**config.mk**
```make
export PLATFORM = asap7
export DESIGN_NAME = btn_conditioner_flat
export DESIGN_NICKNAME = d
export VERILOG_FILES = /design/src/rtl/btn_conditioner_pkg.sv /design/src/rtl/btn_conditioner_if.sv /design/src/rtl/btn_conditioner_channel.sv /design/src/rtl/btn_conditioner.sv /design/src/flat_wrapper.sv
export SDC_FILE = /design/constraint.sdc
export NUM_CORES = 1
export LEC_CHECK = 0
export ABC_AREA = 1
export BUFFER_PORTS_ARGS = -buffer_cell BUFx2_ASAP7_75t_R
export CELL_PAD_IN_SITES_DETAIL_PLACEMENT = 1
export CELL_PAD_IN_SITES_GLOBAL_PLACEMENT = 2
export CORE_MARGIN = 3
export CORE_UTILIZATION = 35
export CORNER = WC
export DETAILED_ROUTE_END_ITERATION = 12
export PLACE_DENSITY_LB_ADDON = 0.1
export SLEW_MARGIN = 40
export SYNTH_ARGS = -nofsm -noshare
export SYNTH_HDL_FRONTEND = slang
export SYNTH_SLANG_ARGS = --single-unit
```
**constraint.sdc**
```tcl
# times in ps, capacitances in fF
create_clock -name clk -period 1720 [get_ports clk]
set_clock_uncertainty 10 [all_clocks]
set_input_delay 344 -clock clk [delete_from_list [all_inputs] [get_ports clk]]
set_output_delay 344 -clock clk [all_outputs]
set_load 1 [all_outputs]
```
**src/rtl/btn_conditioner_pkg.sv**
```systemverilog
// Shared types and board defaults for the push-button conditioner.
// The defaults assume a 100 MHz board clock: 5 ms debounce, 250 ms first repeat and 50 ms repeat period.
package btn_conditioner_pkg;

  typedef enum logic [1:0] {
    ST_IDLE   = 2'd0,
    ST_DELAY  = 2'd1,
    ST_REPEAT = 2'd2,
    ST_HELD   = 2'd3
  } btn_state_e;

  localparam int N_BTN_DEF         = 6;
  localparam int DEBOUNCE_DEF      = 500000;
  localparam int REPEAT_EN_DEF     = 1;
  localparam int REPEAT_DELAY_DEF  = 25000000;
  localparam int REPEAT_PERIOD_DEF = 5000000;

  // The repeat counter serves both the first delay and the period, so it is sized for the larger of the two.
  function automatic int cnt_w(input int a, input int b);
    return $clog2((a > b) ? a : b);
  endfunction

endpackage

```
**src/rtl/btn_conditioner_if.sv**
```systemverilog
// Button bundle between the board pins and the DAC control block.
// master drives the raw buttons; slave is the conditioner.
interface btn_conditioner_if
  import btn_conditioner_pkg::*;
#(
  parameter int N_BTN = N_BTN_DEF
);

  logic [N_BTN-1:0] btn_raw;
  logic [N_BTN-1:0] btn_level;
  logic [N_BTN-1:0] btn_pulse;
  logic             pulse_any;

  modport master (
    output btn_raw,
    input  btn_level,
    input  btn_pulse,
    input  pulse_any
  );

  modport slave (
    input  btn_raw,
    output btn_level,
    output btn_pulse,
    output pulse_any
  );

endinterface

```
**src/rtl/btn_conditioner_channel.sv**
```systemverilog
// One button channel: 2-FF synchroniser, debounce filter and press/repeat FSM.
// pulse_nxt is the value pulse takes at the next edge, so the top can register pulse_any in step with it.
module btn_conditioner_channel
  import btn_conditioner_pkg::*;
#(
  parameter int DEBOUNCE_CYCLES = DEBOUNCE_DEF,
  parameter int REPEAT_EN       = REPEAT_EN_DEF,
  parameter int REPEAT_DELAY    = REPEAT_DELAY_DEF,
  parameter int REPEAT_PERIOD   = REPEAT_PERIOD_DEF
) (
  input  logic clk,
  input  logic rst,
  input  logic raw,
  output logic level,
  output logic pulse,
  output logic pulse_nxt
);

  localparam int DW = $clog2(DEBOUNCE_CYCLES);
  localparam int RW = cnt_w(REPEAT_DELAY, REPEAT_PERIOD);
  localparam logic [DW-1:0] DB_TC = DW'(DEBOUNCE_CYCLES - 1);
  localparam logic [RW-1:0] RD_TC = RW'(REPEAT_DELAY - 1);
  localparam logic [RW-1:0] RP_TC = RW'(REPEAT_PERIOD - 1);

  logic [1:0]    sync_q, sync_d;
  logic [DW-1:0] cnt_q, cnt_d;
  logic          level_q, level_d;
  logic          rise, fall;
  logic          rd_tc, rp_tc;
  logic          pulse_set;

  btn_state_e    state_q;
  logic [RW-1:0] rpt_cnt_q;
  logic          pulse_q;

  // Synchroniser and debounce.
  always_comb begin
    sync_d  = {sync_q[0], raw};
    cnt_d   = cnt_q;
    level_d = level_q;
    if (sync_q[1] == level_q) begin
      cnt_d = '0;
    end else if (cnt_q == DB_TC) begin
      level_d = sync_q[1];
      cnt_d   = '0;
    end else begin
      cnt_d = cnt_q + DW'(1);
    end
  end

  always_ff @(posedge clk or posedge rst) begin
    if (rst) begin
      sync_q  <= '0;
      cnt_q   <= '0;
      level_q <= 1'b0;
    end else begin
      sync_q  <= sync_d;
      cnt_q   <= cnt_d;
      level_q <= level_d;
    end
  end

  // Edges are taken from level_d, so the press pulse lands on the same edge the level rises.
  always_comb begin
    rise      = level_d & ~level_q;
    fall      = ~level_d & level_q;
    rd_tc     = (rpt_cnt_q == RD_TC);
    rp_tc     = (rpt_cnt_q == RP_TC);
    pulse_set = 1'b0;
    // A release beats a coinciding repeat terminal count.
    unique case (state_q)
      ST_IDLE:   pulse_set = rise;
      ST_DELAY:  pulse_set = rd_tc & ~fall;
      ST_REPEAT: pulse_set = rp_tc & ~fall;
      default:   pulse_set = 1'b0;
    endcase
  end

  always_ff @(posedge clk or posedge rst) begin
    if (rst) begin
      state_q   <= ST_IDLE;
      rpt_cnt_q <= '0;
      pulse_q   <= 1'b0;
    end else begin
      pulse_q <= pulse_set;
      if (fall) begin
        state_q   <= ST_IDLE;
        rpt_cnt_q <= '0;
      end else begin
        case (state_q)
          ST_IDLE: begin
            if (rise) begin
              rpt_cnt_q <= '0;
              state_q   <= (REPEAT_EN != 0) ? ST_DELAY : ST_HELD;
            end
          end
          ST_DELAY: begin
            if (rd_tc) begin
              rpt_cnt_q <= '0;
              state_q   <= ST_REPEAT;
            end else begin
              rpt_cnt_q <= rpt_cnt_q + RW'(1);
            end
          end
          ST_REPEAT: begin
            if (rp_tc) rpt_cnt_q <= '0;
            else       rpt_cnt_q <= rpt_cnt_q + RW'(1);
          end
          ST_HELD: ;
          default: begin
            state_q   <= ST_IDLE;
            rpt_cnt_q <= '0;
          end
        endcase
      end
    end
  end

  assign level     = level_q;
  assign pulse     = pulse_q;
  assign pulse_nxt = pulse_set;

endmodule

```
**src/rtl/btn_conditioner.sv**
```systemverilog
// Push-button conditioner: N_BTN independent channels feeding the DAC inc/dec inputs.
// Simultaneous presses pulse together; the DAC block resolves priority.
module btn_conditioner
  import btn_conditioner_pkg::*;
#(
  parameter int N_BTN           = N_BTN_DEF,
  parameter int DEBOUNCE_CYCLES = DEBOUNCE_DEF,
  parameter int REPEAT_EN       = REPEAT_EN_DEF,
  parameter int REPEAT_DELAY    = REPEAT_DELAY_DEF,
  parameter int REPEAT_PERIOD   = REPEAT_PERIOD_DEF
) (
  input  logic               clk,
  input  logic               rst,
  btn_conditioner_if.slave   bus
);

  logic [N_BTN-1:0] level_w;
  logic [N_BTN-1:0] pulse_w;
  logic [N_BTN-1:0] pulse_nxt_w;
  logic             pulse_any_q, pulse_any_d;

  for (genvar gi = 0; gi < N_BTN; gi++) begin : g_ch
    btn_conditioner_channel #(
      .DEBOUNCE_CYCLES (DEBOUNCE_CYCLES),
      .REPEAT_EN       (REPEAT_EN),
      .REPEAT_DELAY    (REPEAT_DELAY),
      .REPEAT_PERIOD   (REPEAT_PERIOD)
    ) u_ch (
      .clk       (clk),
      .rst       (rst),
      .raw       (bus.btn_raw[gi]),
      .level     (level_w[gi]),
      .pulse     (pulse_w[gi]),
      .pulse_nxt (pulse_nxt_w[gi])
    );
  end

  // OR the next-cycle pulses so pulse_any is high in the same cycle as btn_pulse.
  always_comb pulse_any_d = |pulse_nxt_w;

  always_ff @(posedge clk or posedge rst) begin
    if (rst) pulse_any_q <= 1'b0;
    else     pulse_any_q <= pulse_any_d;
  end

  assign bus.btn_level = level_w;
  assign bus.btn_pulse = pulse_w;
  assign bus.pulse_any = pulse_any_q;

endmodule

```
**src/flat_wrapper.sv**
```systemverilog
// flat-port wrapper written by rule: the top's interface ports become plain ports
module btn_conditioner_flat import btn_conditioner_pkg::*;
#(
  parameter int N_BTN           = N_BTN_DEF,
  parameter int DEBOUNCE_CYCLES = DEBOUNCE_DEF,
  parameter int REPEAT_EN       = REPEAT_EN_DEF,
  parameter int REPEAT_DELAY    = REPEAT_DELAY_DEF,
  parameter int REPEAT_PERIOD   = REPEAT_PERIOD_DEF
)
  (clk, rst, bus_btn_raw, bus_btn_level, bus_btn_pulse, bus_pulse_any);
  btn_conditioner_if #(.N_BTN(N_BTN)) bus_i ();
  input  logic clk;
  input  logic rst;
  input wire logic [$bits(bus_i.btn_raw)-1:0] bus_btn_raw;
  output wire logic [$bits(bus_i.btn_level)-1:0] bus_btn_level;
  output wire logic [$bits(bus_i.btn_pulse)-1:0] bus_btn_pulse;
  output wire logic [$bits(bus_i.pulse_any)-1:0] bus_pulse_any;
  assign bus_i.btn_raw = bus_btn_raw;
  assign bus_btn_level = bus_i.btn_level;
  assign bus_btn_pulse = bus_i.btn_pulse;
  assign bus_pulse_any = bus_i.pulse_any;
  btn_conditioner #(.N_BTN(N_BTN), .DEBOUNCE_CYCLES(DEBOUNCE_CYCLES), .REPEAT_EN(REPEAT_EN), .REPEAT_DELAY(REPEAT_DELAY), .REPEAT_PERIOD(REPEAT_PERIOD)) u_core (.clk(clk), .rst(rst), .bus(bus_i));
endmodule
```
# Word-level counts from Yosys, hierarchy flattened
# Index checks and enable logic that the tools add are counted.
totals:
  ff_bits: 301
  out_inout_bits: 13
op_classes:
  n_bitwise: 42
  n_reduce_logical: 31
  mux: 84
  n_eq_ne: 48
  add_sub_neg: 12
op_table:
  columns: ["cell", "n"]
  rows:
  - ["25-bit 2-to-1 mux", 24]
  - ["25-bit case mux with 3 select lines", 6]
  - ["19-bit 2-to-1 mux", 12]
  - ["25-bit by 1-bit adder with 25-bit output, second input constant", 6]
  - ["25-bit by 23-bit == test with 1-bit output, second input constant", 6]
  - ["25-bit == test, second input constant", 6]
  - ["19-bit by 1-bit adder with 19-bit output, second input constant", 6]
  - ["19-bit == test, second input constant", 6]
  - ["2-bit 2-to-1 mux", 18]
  - ["3-bit inequality test, second input constant", 12]
  - ["1-bit bitwise AND", 24]
  - ["2-bit case mux with 2 select lines", 6]
  - ["4-bit nonzero test", 6]
  - ["1-bit NOT", 18]
  - ["1-bit case mux with 3 select lines", 6]
  - ["3-bit AND reduction", 6]
  - ["3-bit nonzero test", 6]
  - ["2-bit by 1-bit == test with 1-bit output, second input constant", 6]
  - ["2-bit == test, second input constant", 6]
  - ["2-bit logical NOT", 6]
  - ["1-bit 2-to-1 mux", 12]
  - ["2-bit AND reduction", 6]
  - ["1-bit == test", 6]
  - ["6-bit OR reduction", 1]

# Logic depth before layout (Yosys ltp)
# Gate-level depths: netlist (run 1).
depth:
  depth_word: 9
  depth_mapped: 12
  ltp_nobuf: 12

# Cells and area by module
# From an unflattened synthesis (run 1), not the netlist that was laid out.
hier_totals:
  hier_cells: 2344
  hier_area_um2: 306.909
modules_own_cells:
  columns: ["module", "cells_each", "area_per_inst_um2", "seq_area_each_um2", "instances"]
  rows:
  - ["btn_conditioner_channel (u_core.g_ch[1].u_ch ...)", 376, 49.485, 18.954, 4]
  - ["btn_conditioner_channel (u_core.g_ch[5].u_ch)", 427, 55.579, 18.954, 1]
  - ["btn_conditioner_channel (u_core.g_ch[0].u_ch)", 405, 52.153, 18.954, 1]
  - ["btn_conditioner", 8, 1.239, 0.379, 1]

# Worst setup path before layout (run 1)
# OpenSTA, ideal clock, no wires.
synth_path:
  path_kind: "flip-flop to output port"
  from: "reg u_core.g_ch[2].u_ch.level_q"
  to: "out bus_btn_level[2]"
  n_path_buf: 1
  required_time_ps: 1366.0
  stages_incl_launch_ff: 3
  arrival_time_ps: 192.8
  setup_slack_ps: 1173.2
  path_cell_list: "DFFASRHQNx1 INVx1 BUFx2"
synth_rtl:
  columns: ["item", "line_no", "rtl"]
  rows:
  - ["from (decl)", "btn_conditioner_channel.sv:27", "logic level_q, level_d;"]
  - ["from (signal assigned)", "btn_conditioner_channel.sv:59", "level_q <= level_d;"]
  - ["to (decl)", "flat_wrapper.sv:15", "output wire logic [$bits(bus_i.btn_level)-1:0] bus_btn_level;"]
# No word-level cell between the ends.

# Worst setup path after layout (run 1)
layout_path:
  from: "reg u_core.g_ch[2].u_ch.level_q"
  to: "out bus_btn_level[2]"
# No word-level cell between the ends.

==> results by group, run 1 <==
STA
  – Final setup vio count: 0
  – Fin. Hold Viols: 0
  – Fin. max-slew vios: 0
  – Worst-Margin Slew: 172 ps
  – Setup TNS after final layout: 0 ps
  – Crit share post-route: 40.4%
  – Fmax: 1.44 GHz
  – Post-layout min period: 695 ps
  – RSZ-0062 raised after global routing: no
  – Slew Limit Headroom: 46.2%

Critical path
  – Critical path class: reg2out
  – CP Cell Sequence: INVx1, BUFx2
  – CP max FO: 5
  – CP top delay family: flip-flops
  – R2r setup slk: approximately 1100 ps
  – Crit path launch type: flop
  – Worst Path Arrival: ~340 ps
  – Crit-path slowest cell: DFFASRHQNx1
  – Largest stage delay, worst path: around 120 ps
  – Crit path buf inv count: 2
  – CP endpoint kind: output pin
  – Req. time, crit path: 1366 ps

Layout
  – Nets: 2442
  – Finished Cell Area: around 320 um^2
  – Final design utilization: around two fifths
  – Most frequent cells in the layout: INVx1 (333), DFFASRHQNx1 (301), TIEHIx1 (301)
  – Area delta synth->final: 11.0%
  – Finished Layout Cells: 2711
  – Most common cell after layout, fill and taps aside: INVx1
  – Layout cell share with drive strength beyond 1: roughly 15%
  – N_diodes: 0

Floorplanning
  – Cell Rows: 105
  – Initial core utilization: 35.3%
  – IO Pins: 21
  – DIE AREA: 1200 um^2
  – Die H: 34.6 um
  – Core ar.: 810 um^2
  – Die width: 34.6 um

Power
  – Worst VDD drop: roughly 560 uV
  – Pleak: approximately 3400 nW
  – Flop pwr share: between 30% and 40%
  – Total Power: 250 uW
  – Combinational Power Share: 6.4%
  – Clock Power Share: ~56%
  – Sw Share: 28.4%
  – P_sw: ~71 uW
  – P_int: 175 uW
  – Pwr Density: 786 nW/um^2

Routing
  – Number of routed nets with antenna violations: 0
  – DR vias: approximately 18k
  – Number of DRC markers in iteration 0: 312
  – Residual DRC: 0
  – Vias per cell: roughly 6.6
  – DRT Wirelength: 5350 um
  – Pre-antenna DRT Iters: 3
  – Avg WL per Cell: 1.97 um

Global route
  – Remaining global-route overflow: 0
  – Pin count of the biggest net entering global routing: 72
  – Vias in the first global route: 17.8k
  – Total GRT Usage: 5.35%
  – Wire length of the first global-routing pass: roughly 8800 um

Clocking
  – Post-CTS Setup Bufs: 0
  – Skew-Pair Late Insertion Delay: 132 ps
  – # clock sinks: ~300
  – # resized after CTS: 0
  – TritonCTS Buffers: 21
  – CTS H-tree depth: 1
  – Root Buffer: BUFx8
  – Clk slew on worst S/H paths: 23 ps
  – Clk buf depth: 3
  – Hold Buf Count CTS: 0
  – TritonCTS clock tree: done

Logic synthesis
  – Largest family of logic cells by synthesized area: simple AND/OR/NAND/NOR gates
  – Synth Register Bits: 301
  – Compound-gate portion of the synthesized area: between 10 and 15%
  – Post-synth top area share: 39.9%
  – XOR/XNOR Fraction of Synth Area: under 10%
  – Post-Syn Area: approximately 290 um^2
  – Top post-synthesis cells by area: DFFASRHQNx1 (40%), NAND2x1 (8.3%), NOR2x1 (6.9%), XOR2x2 (5.3%), INVx1 (5.1%)
  – Synth cell types: 41
  – Simple-gate share of the synthesized area: 33.1%
  – Post-synth top area cell: DFFASRHQNx1
  – Avg Inst Size Synth: approximately 0.14 um^2
  – Synth Instances: 2117
  – Post-synth ARST share: 100%
  – Post-synthesis sequential area ratio: 39.9%
  – Adder-Cell Fraction of Synth Area: 0%
  – Top FF cell, synth: DFFASRHQNx1
  – Yosys warns: 1

Worst hold path
  – Worst hold path type: reg2reg

Place
  – Post-placement cell count: 2662
  – Final GP Congestion: 0.537
  – PortBufs: 20
  – DP HPWL: a little under 4000 um
  – Post-DP Area: 306 um^2

Status
  – Outcome: finished, final reports clean

Flow run
  – Count of max-cap constraint violations: 0
[per-layer routing]
layer | up-vias | GRT usage [%] | share of wire [%] | routed length [um]
M5 | 0 | 0.724 | 1.8 | 97
M1 | 7141 | - | - | -
M6 | 0 | 0 | 0 | 0
M3 | 273 | 11.5 | 51 | 2730
M4 | 51 | 0.820 | 3.2 | 169
M7 | - | 0 | 0 | 0
M2 | 10500 | 12.7 | 44 | 2350
[cells by family after synthesis]
kind of cell,after synthesis
AO/OA/AOI/OAI,327
XOR/XNOR,113
buffers and inverters,408
flip-flops,301
other,1
AND/OR/NAND/NOR,967
[power groups by stage]
stage	logic [mW]	registers (mW)	clock network [mW]
6_report	0.0160	0.0930	0.141
5_1_grt	0.0172	0.0929	0.150
4_1_cts	0.0146	0.0930	0.145
3_5_place_dp	0.0146	0.0951	0
3_3_place_gp	0.0142	0.0951	0
2_1_floorplan	0.0124	0.0951	0
[flip-flops by register name, summed over array words and instances, names as in the netlist]
name,count
u_core.bus.pulse_any,1
u_core.g_ch.u_ch.cnt_q,114
u_core.g_ch.u_ch.level,6
u_core.g_ch.u_ch.pulse,6
u_core.g_ch.u_ch.rpt_cnt_q,150
u_core.g_ch.u_ch.state_q,12
u_core.g_ch.u_ch.sync_q,12
[Yosys cell counts (2+ instances only)]
cell	instances
BUFx3	19
NAND2x2	8
NAND2x1	270
INVx1	335
INVx4	3
NOR2x1	227
XOR2x2	94
NOR3x1	32
AND4x1	51
AND2x2	89
XNOR2x2	19
OR2x2	8
BUFx6f	3
BUFx12f	2
AO21x1	62
INVx2	12
NAND3x2	2
OA21x2	33
AOI21x1	53
NOR2x2	4
OR3x1	28
DFFASRHQNx1	301
OR4x1	11
AND3x1	160
OAI21x1	83
AND5x1	5
AO22x1	23
BUFx2	30
BUFx4f	3
NOR3x2	4
NAND3x1	65
OAI22x1	69
[path summary, 6_finish.rpt]
kind,start,to,cells after the start
hold reg to reg,u_core.g_ch[0].u_ch.sync_q[0],u_core.g_ch[0].u_ch.sync_q[1],1
hold / removal,u_core.g_ch[0].u_ch.sync_q[0],u_core.g_ch[0].u_ch.sync_q[1],1
setup / recovery,u_core.g_ch[2].u_ch.level,bus_btn_level[2],2
setup reg to reg,u_core.g_ch[0].u_ch.rpt_cnt_q[0],u_core.g_ch[0].u_ch.rpt_cnt_q[15],9
min in group asynchronous,rst,u_core.g_ch[2].u_ch.pulse,2
max in group asynchronous,rst,u_core.g_ch[4].u_ch.rpt_cnt_q[4],9
[area by class of cell]
cell class	count	area, um^2
clock inverter	3	0.233
tie	301	13.2
fill	4857	492
multi-input combinational	1407	151
tap	263	7.67
inverter	351	15.8
sequential	301	114
timing repair buffer	51	6.97
clock buffer	34	8.49
[through the flow]
step	hold slack (ps)	setup slack [ps]
2_1_floorplan	57.2	646
3_3_place_gp	57.4	989
3_5_place_dp	58.2	1020
4_1_cts	57.8	1009
5_1_grt	58.5	1000
6_report	56.6	1025
[worst register-to-register path: stages (launching register included)]
cell and delay [ps]:
DFFASRHQNx1 113, NOR2x2 38, AND3x1 55, AND2x2 53, NAND2x2 29, OAI21x1 24, AOI21x1 70, BUFx2 100
AND2x2 53, AO21x1 27
(Power assumes the default switching activity.)
==> run 2: changes to the inputs <==
==> constraint.sdc (replaced) <==
# times in ps, capacitances in fF
create_clock -name clk -period 710 [get_ports clk]
set_clock_uncertainty 10 [all_clocks]
set_input_delay 142 -clock clk [delete_from_list [all_inputs] [get_ports clk]]
set_output_delay 142 -clock clk [all_outputs]
set_load 1 [all_outputs]
==> run 2 against run 1 <==
  * Sequential share of layout area increased by 0.33 points
  * Final cell count shrank 0.11%
  * Highest routed layer unchanged
  * Clock-buffer cell count decreased by 9
  * First-iteration DRC count down 26%
  * Non-clock buffer count is 4 lower
  * Die area unchanged
  * Clock power grew 130%
  * Cell area fell by 0.90%
  * Flip-flop and latch count did not move
  * Core utilization shrank 0.35 points
  * Critical path depth grew 8
  * Global-route usage about the same
==> results by group, run 2 (synthesis results as in run 1) <==
Place
  – DP HPWL: 3960 um (+1.4%)
  – PortBufs: 20 (unchanged)
  – Pre-CTS WS: 104 ps (-916 ps)
  – Final GP Congestion: 0.550 (+2.5%)

Critical path
  – Cells on worst reg2reg path: 10 (+1)
  – CP startpoint: u_core.g_ch[0].u_ch.cnt_q[0]
  – CP max FO: 14 (+9)
  – CP endpoint kind: flop
  – Worst Path Arrival: 698 ps (+357 ps)
  – Reg2reg end: u_core.g_ch[0].u_ch.rpt_cnt_q[15]
  – Critical path class: reg2reg
  – R2r setup slk: 103 ps (-1013 ps)
  – Crit path launch type: flop
  – R2R Path Start: u_core.g_ch[0].u_ch.cnt_q[0]
  – Req. time, crit path: 801 ps (-565 ps)
  – Critical Path Sink: u_core.g_ch[0].u_ch.rpt_cnt_q[15]

STA
  – RSZ-0062 raised after global routing: no
  – Fin Hold WS: 22.6 ps (-34.0 ps)
  – Setup TNS after final layout: 0 ps (unchanged)
  – Fin. max-slew vios: 0 (unchanged)
  – Post-layout min period: 607 ps
  – Worst-Margin Slew: 173 ps (+1.19 ps)
  – Final setup margin: 103 ps (-922 ps)
  – Slew Limit Headroom: 45.9% (-0.37 points)
  – Crit share post-route: between 80% and 90%
  – Final setup vio count: 0 (unchanged)
  – Fmax: 1.65 GHz
  – Fin. Hold Viols: 0 (unchanged)

Floorplanning
  – Cell Rows: 105 (unchanged)
  – Die H: 34.6 um (unchanged)
  – Initial core utilization: 35.3% (unchanged)
  – Core ar.: 810 um^2 (unchanged)
  – IO Pins: 21 (unchanged)
  – Die width: 34.6 um (unchanged)
  – DIE AREA: 1200 um^2 (unchanged)

Routing
  – Avg WL per Cell: 1.99 um (+0.75%)
  – Residual DRC: 0 (unchanged)
  – Number of DRC markers in iteration 0: 230 (-26%)
  – DRT Wirelength: 5390 um (+0.64%)
  – Number of routed nets with antenna violations: 0 (unchanged)
  – DR vias: 18.0k (+0.31%)
  – Vias per cell: 6.65 (+0.42%)
  – Pre-antenna DRT Iters: 4 (+1)

Global route
  – Wire length of the first global-routing pass: 8880 um (+0.53%)
  – Total GRT Usage: 5.38% (+0.036 points)
  – Remaining global-route overflow: 0 (unchanged)
  – Vias in the first global route: 17.8k (+0.068%)
  – Pin count of the biggest net entering global routing: 48 (-33%)

Clocking
  – Skew-Pair Late Insertion Delay: 135 ps (+3 ps)
  – CTS H-tree depth: 1 (unchanged)
  – Post-CTS Setup Bufs: 0 (unchanged)
  – TritonCTS Buffers: 21 (unchanged)
  – Root Buffer: BUFx8
  – TritonCTS clock tree: done
  – # clock sinks: 301 (unchanged)
  – # resized after CTS: 0 (unchanged)
  – Clk slew on worst S/H paths: 22 ps (about the same)
  – Hold Buf Count CTS: 6 (+6)
  – Clk buf depth: 3 (unchanged)

Layout
  – Most frequent cells in the layout: INVx1 (334), DFFASRHQNx1 (301), TIEHIx1 (301)
  – Layout cell share with drive strength beyond 1: 15.0% (-0.15 points)
  – Number of flip-flops in the largest register: 150 (unchanged)
  – Largest Register: u_core.g_ch.u_ch.rpt_cnt_q
  – Fill cell total of the finished layout: 4900 (+0.89%)
  – Nets: 2438 (-0.16%)
  – Final design utilization: 38.9% (-0.35 points)
  – Area delta synth->final: 9.98%
  – N_diodes: 0 (unchanged)
  – Registers with the most flip-flops: u_core.g_ch.u_ch.rpt_cnt_q x150, u_core.g_ch.u_ch.cnt_q x114
  – Most common cell after layout, fill and taps aside: INVx1

Power
  – Worst VDD drop: 1420 uV (+150%)
  – Pwr Density: 1850 nW/um^2 (+130%)
  – Combinational Power Share: 5.6% (-0.8 points)
  – Clock Power Share: 55.8% (-0.6 points)
  – P_int: 397 uW (+130%)
  – Total Power: 581 uW (+130%)
  – Sw Share: 31.1% (+2.7 points)
  – Pleak: 3270 nW (-2.4%)
  – Flop pwr share: 38.6% (+1.4 points)
  – P_sw: 181 uW (+150%)

Worst hold path
  – Worst hold path type: in2async

Flow run
  – Count of max-cap constraint violations: 0 (unchanged)

Status
  – Outcome: finished, final reports clean
## run 2: cell count changes in the layout (fill, tap and decap cells not counted), sizes merged
| cell | previous run | this run |
|---|---|---|
| INV | 354 | 364 |
| BUF | 85 | 72 |
## run 2: final cells by class
| class | count | area [um^2] | area share, % |
|---|---|---|---|
| Tap cell | 263 | 7.67 | 2.44 |
| Sequential cell | 301 | 114 | 36.3 |
| Timing Repair Buffer | 47 | 4.64 | 1.47 |
| Tie cell | 301 | 13.2 | 4.18 |
| Inverter | 351 | 15.9 | 5.05 |
| Clock buffer | 25 | 6.95 | 2.21 |
| Multi-Input combinational cell | 1407 | 151 | 48.0 |
| Clock inverter | 13 | 1.17 | 0.371 |
## run 2: power by group through the flow
stage | sequential (mW) | combinational, mW | clock, mW
4_1_cts | 0.224 | 0.0330 | 0.336
3_5_place_dp | 0.230 | 0.0325 | 0
3_3_place_gp | 0.230 | 0.0313 | 0
2_1_floorplan | 0.229 | 0.0262 | 0
6_report | 0.224 | 0.0327 | 0.324
5_1_grt | 0.224 | 0.0356 | 0.349
## run 2: worst max-delay path: stages, from the launching register on
cell         delay (ps)
DFFASRHQNx1         101
NOR2x1               35
NAND2x1              36
NOR2x1               40
INVx2                32
NOR3x2               44
AO21x1               49
OAI21x1              81
BUFx3                78
AND2x2               41
AO21x1               22
## run 2: worst min path at each step
| stage | endpoint | slack, ps | cells after the start |
|---|---|---|---|
| detailed placement | u_core.g_ch[1].u_ch.sync_q[1] | 59 | 1 |
| global route | u_core.g_ch[0].u_ch.sync_q[0] | 10 | 2 |
| CTS | u_core.g_ch[3].u_ch.sync_q[0] | 12 | 2 |
| global placement | u_core.g_ch[2].u_ch.sync_q[1] | 58 | 1 |
| floorplan | u_core.g_ch[0].u_ch.sync_q[1] | 57 | 1 |
| finish | u_core.g_ch[0].u_ch.cnt_q[0] | 23 | 2 |
## run 2: per-layer routing
metal | global-route usage (%) | wire (um) | up-vias
M1 | - | - | 7134
M2 | 12.9 | 2400 | 10500
M3 | 11.4 | 2700 | 298
M4 | 0.880 | 194 | 60
M5 | 0.753 | 90 | 0
M6 | 0 | 0 | 0
M7 | 0 | 0 | -
## run 2: stage by stage
stage / instance area [um^2] / instances
floorplan: 299 / 2417
global placement: 305 / 2658
detailed placement: 306 / 2664
CTS: 315 / 2708
global route: 315 / 2708
finish: 315 / 2708
==> run 3: changes to the inputs <==
--- a/config.mk
+++ b/config.mk
@@ -14,6 +14,7 @@
 export CORNER = WC
 export DETAILED_ROUTE_END_ITERATION = 12
 export PLACE_DENSITY_LB_ADDON = 0.1
+export REMOVE_ABC_BUFFERS = 1
 export SLEW_MARGIN = 40
 export SYNTH_ARGS = -nofsm -noshare
 export SYNTH_HDL_FRONTEND = slang
==> run 3 against run 2 <==
  * Register-to-register slack better by 25 ps
  * Final cell count is 0.37% higher
  * Clock power hardly changed
  * Combinational power hardly changed
  * Non-clock buffer count is 12 higher
  * First-iteration DRC count is 20% higher
  * Sequential share of layout area is 0.13 points lower
  * Die area stayed put
  * Wire length is 1.4% lower
  * Highest routed layer unchanged
==> results by group, run 3 (synthesis results as in run 1) <==
Routing
  – Number of DRC markers in iteration 0: 275 (+20%)
  – Avg WL per Cell: 1.95 um (-1.7%)
  – DRT Wirelength: 5310 um (-1.4%)
  – Number of routed nets with antenna violations: 0 (unchanged)
  – M4 wire length: 174 um (-10%)
  – Residual DRC: 0 (unchanged)
  – M2 Routed Length: 2390 um (-0.71%)
  – DR vias: 18.0k (-0.36%)
  – M3 Routed Length: 2670 um (-0.96%)
  – Vias per cell: 6.61 (-0.73%)
  – Pre-antenna DRT Iters: 4 (unchanged)

Layout
  – Final design utilization: 39.0% (+0.14 points)
  – Most common cell after layout, fill and taps aside: INVx1
  – N_diodes: 0 (unchanged)
  – Layout cell share with drive strength beyond 1: 15.3% (+0.35 points)
  – Registers with the most flip-flops: u_core.g_ch.u_ch.rpt_cnt_q x150, u_core.g_ch.u_ch.cnt_q x114
  – Number of flip-flops in the largest register: 150 (unchanged)
  – Most frequent cells in the layout: INVx1 (334), DFFASRHQNx1 (301), TIEHIx1 (301)
  – Area delta synth->final: 10.4%
  – Nets: 2450 (+0.49%)
  – Largest Register: u_core.g_ch.u_ch.rpt_cnt_q

Global route
  – Remaining global-route overflow: 0 (unchanged)
  – Total GRT Usage: 5.36% (-0.018 points)
  – Wire length of the first global-routing pass: 8850 um (-0.34%)
  – Vias in the first global route: 17.7k (-0.45%)
  – Pin count of the biggest net entering global routing: 62 (+29%)

Flow run
  – Count of max-cap constraint violations: 0 (unchanged)

STA
  – Fin. max-slew vios: 0 (unchanged)
  – Fin Hold WS: 13.3 ps (-9.37 ps)
  – Post-layout min period: 582 ps (-25.4 ps)
  – Final setup vio count: 0 (unchanged)
  – Crit share post-route: 81.9% (-3.6 points)
  – Setup TNS after final layout: 0 ps (unchanged)
  – Fmax: 1.72 GHz (+4.4%)
  – Fin. Hold Viols: 0 (unchanged)
  – RSZ-0062 raised after global routing: no
  – Worst-Margin Slew: 169 ps (-3.98 ps)
  – Slew Limit Headroom: 47.1% (+1.2 points)

Status
  – Outcome: finished, final reports clean

Critical path
  – CP Cell Sequence: NOR2x1, NAND3x1, NOR3x2, NAND3x1, NAND2x1, OAI21x1, INVx2, BUFx6f, BUFx6f, OAI22x1
  – Cells on worst reg2reg path: 10 (unchanged)
  – R2r setup slk: 128 ps (+25 ps)
  – Req. time, crit path: 791 ps (-10 ps)
  – Crit path buf inv count: 3 (+1)
  – CP top delay family: simple AND/OR/NAND/NOR gates
  – Worst Path Arrival: 663 ps (-36 ps)
  – CP endpoint kind: flop
  – CP max FO: 9 (-5)
  – Reg2reg end: u_core.g_ch[5].u_ch.rpt_cnt_q[1]
  – Crit-path slowest cell: DFFASRHQNx1
  – R2R Path Start: u_core.g_ch[5].u_ch.cnt_q[0]
  – Crit path launch type: flop
  – Largest stage delay, worst path: 99 ps (-2 ps)
  – Critical path class: reg2reg

Floorplanning
  – Cell Rows: 105 (unchanged)
  – Core ar.: 810 um^2 (unchanged)
  – DIE AREA: 1200 um^2 (unchanged)
  – Die width: 34.6 um (unchanged)
  – Die H: 34.6 um (unchanged)
  – IO Pins: 21 (unchanged)
  – Initial core utilization: 35.3% (unchanged)

Place
  – PortBufs: 20 (unchanged)
  – Final GP Congestion: 0.535 (-2.8%)
  – DP HPWL: 3940 um (-0.40%)

Power
  – P_int: 403 uW (+1.5%)
  – Combinational Power Share: 5.6% (about the same)
  – Pwr Density: 1840 nW/um^2 (-0.24%)
  – P_sw: 176 uW (-3.0%)
  – Clock Power Share: 55.9% (about the same)
  – Sw Share: 30.2% (-0.98 points)
  – Worst VDD drop: 2170 uV (+53%)
  – Flop pwr share: 38.6% (about the same)
  – Pleak: 3310 nW (+0.97%)

Clocking
  – # resized after CTS: 0 (unchanged)
  – TritonCTS clock tree: done
  – # clock sinks: 301 (unchanged)
  – Post-CTS Setup Bufs: 0 (unchanged)
  – TritonCTS Buffers: 21 (unchanged)
  – Skew-Pair Late Insertion Delay: 131 ps (-4 ps)
  – CTS H-tree depth: 1 (unchanged)
  – Root Buffer: BUFx8
  – Clk slew on worst S/H paths: 22 ps (about the same)
  – Hold Buf Count CTS: 6 (unchanged)
  – Clk buf depth: 3 (unchanged)

Worst hold path
  – Worst hold path type: in2async
## run 3: power by group through the flow
stage | registers (mW) | clock network (mW) | logic, mW
6_report | 0.225 | 0.325 | 0.0324
3_5_place_dp | 0.230 | 0 | 0.0314
4_1_cts | 0.225 | 0.337 | 0.0319
3_3_place_gp | 0.230 | 0 | 0.0312
5_1_grt | 0.224 | 0.349 | 0.0354
2_1_floorplan | 0.230 | 0 | 0.0261
## run 3: worst max-delay path by stage
stage,startpoint,end,cells past startpoint
after global placement,u_core.g_ch[0].u_ch.cnt_q[0],u_core.g_ch[0].u_ch.rpt_cnt_q[18],10
after detailed placement,u_core.g_ch[0].u_ch.cnt_q[0],u_core.g_ch[0].u_ch.rpt_cnt_q[18],10
after floorplan,rst,u_core.bus.pulse_any,1
final,u_core.g_ch[5].u_ch.cnt_q[0],u_core.g_ch[5].u_ch.rpt_cnt_q[1],10
after global routing,u_core.g_ch[5].u_ch.cnt_q[4],u_core.g_ch[5].u_ch.rpt_cnt_q[12],12
after CTS,u_core.g_ch[0].u_ch.cnt_q[0],u_core.g_ch[0].u_ch.rpt_cnt_q[18],10
## run 3: layout make-up
type | count | area [um^2]
multi-input combinational | 1407 | 151
fill | 4985 | 494
clock inverter | 9 | 1.01
tap | 263 | 7.67
inverter | 351 | 15.8
clock buffer | 27 | 7.38
tie | 301 | 13.2
sequential | 301 | 114
timing repair buffer | 59 | 5.63
## run 3: metrics by stage
stage          instances  cell area, um^2  power, mW  setup WS, ps
2_1_floorplan       2360              294      0.256          -910
6_report            2718              316      0.582           128
4_1_cts             2712              315      0.593          89.8
5_1_grt             2718              316      0.608          91.8
3_3_place_gp        2661              305      0.261           109
3_5_place_dp        2670              306      0.261          99.1
## run 3: layer usage
layer | global-route usage, % | share of wire (%) | vias to the layer above
M1 | - | - | 7157
M7 | 0 | 0 | -
M3 | 11.4 | 50 | 272
M6 | 0 | 0 | 0
M4 | 0.826 | 3.3 | 46
M2 | 13.0 | 45 | 10500
M5 | 0.615 | 1.5 | 0
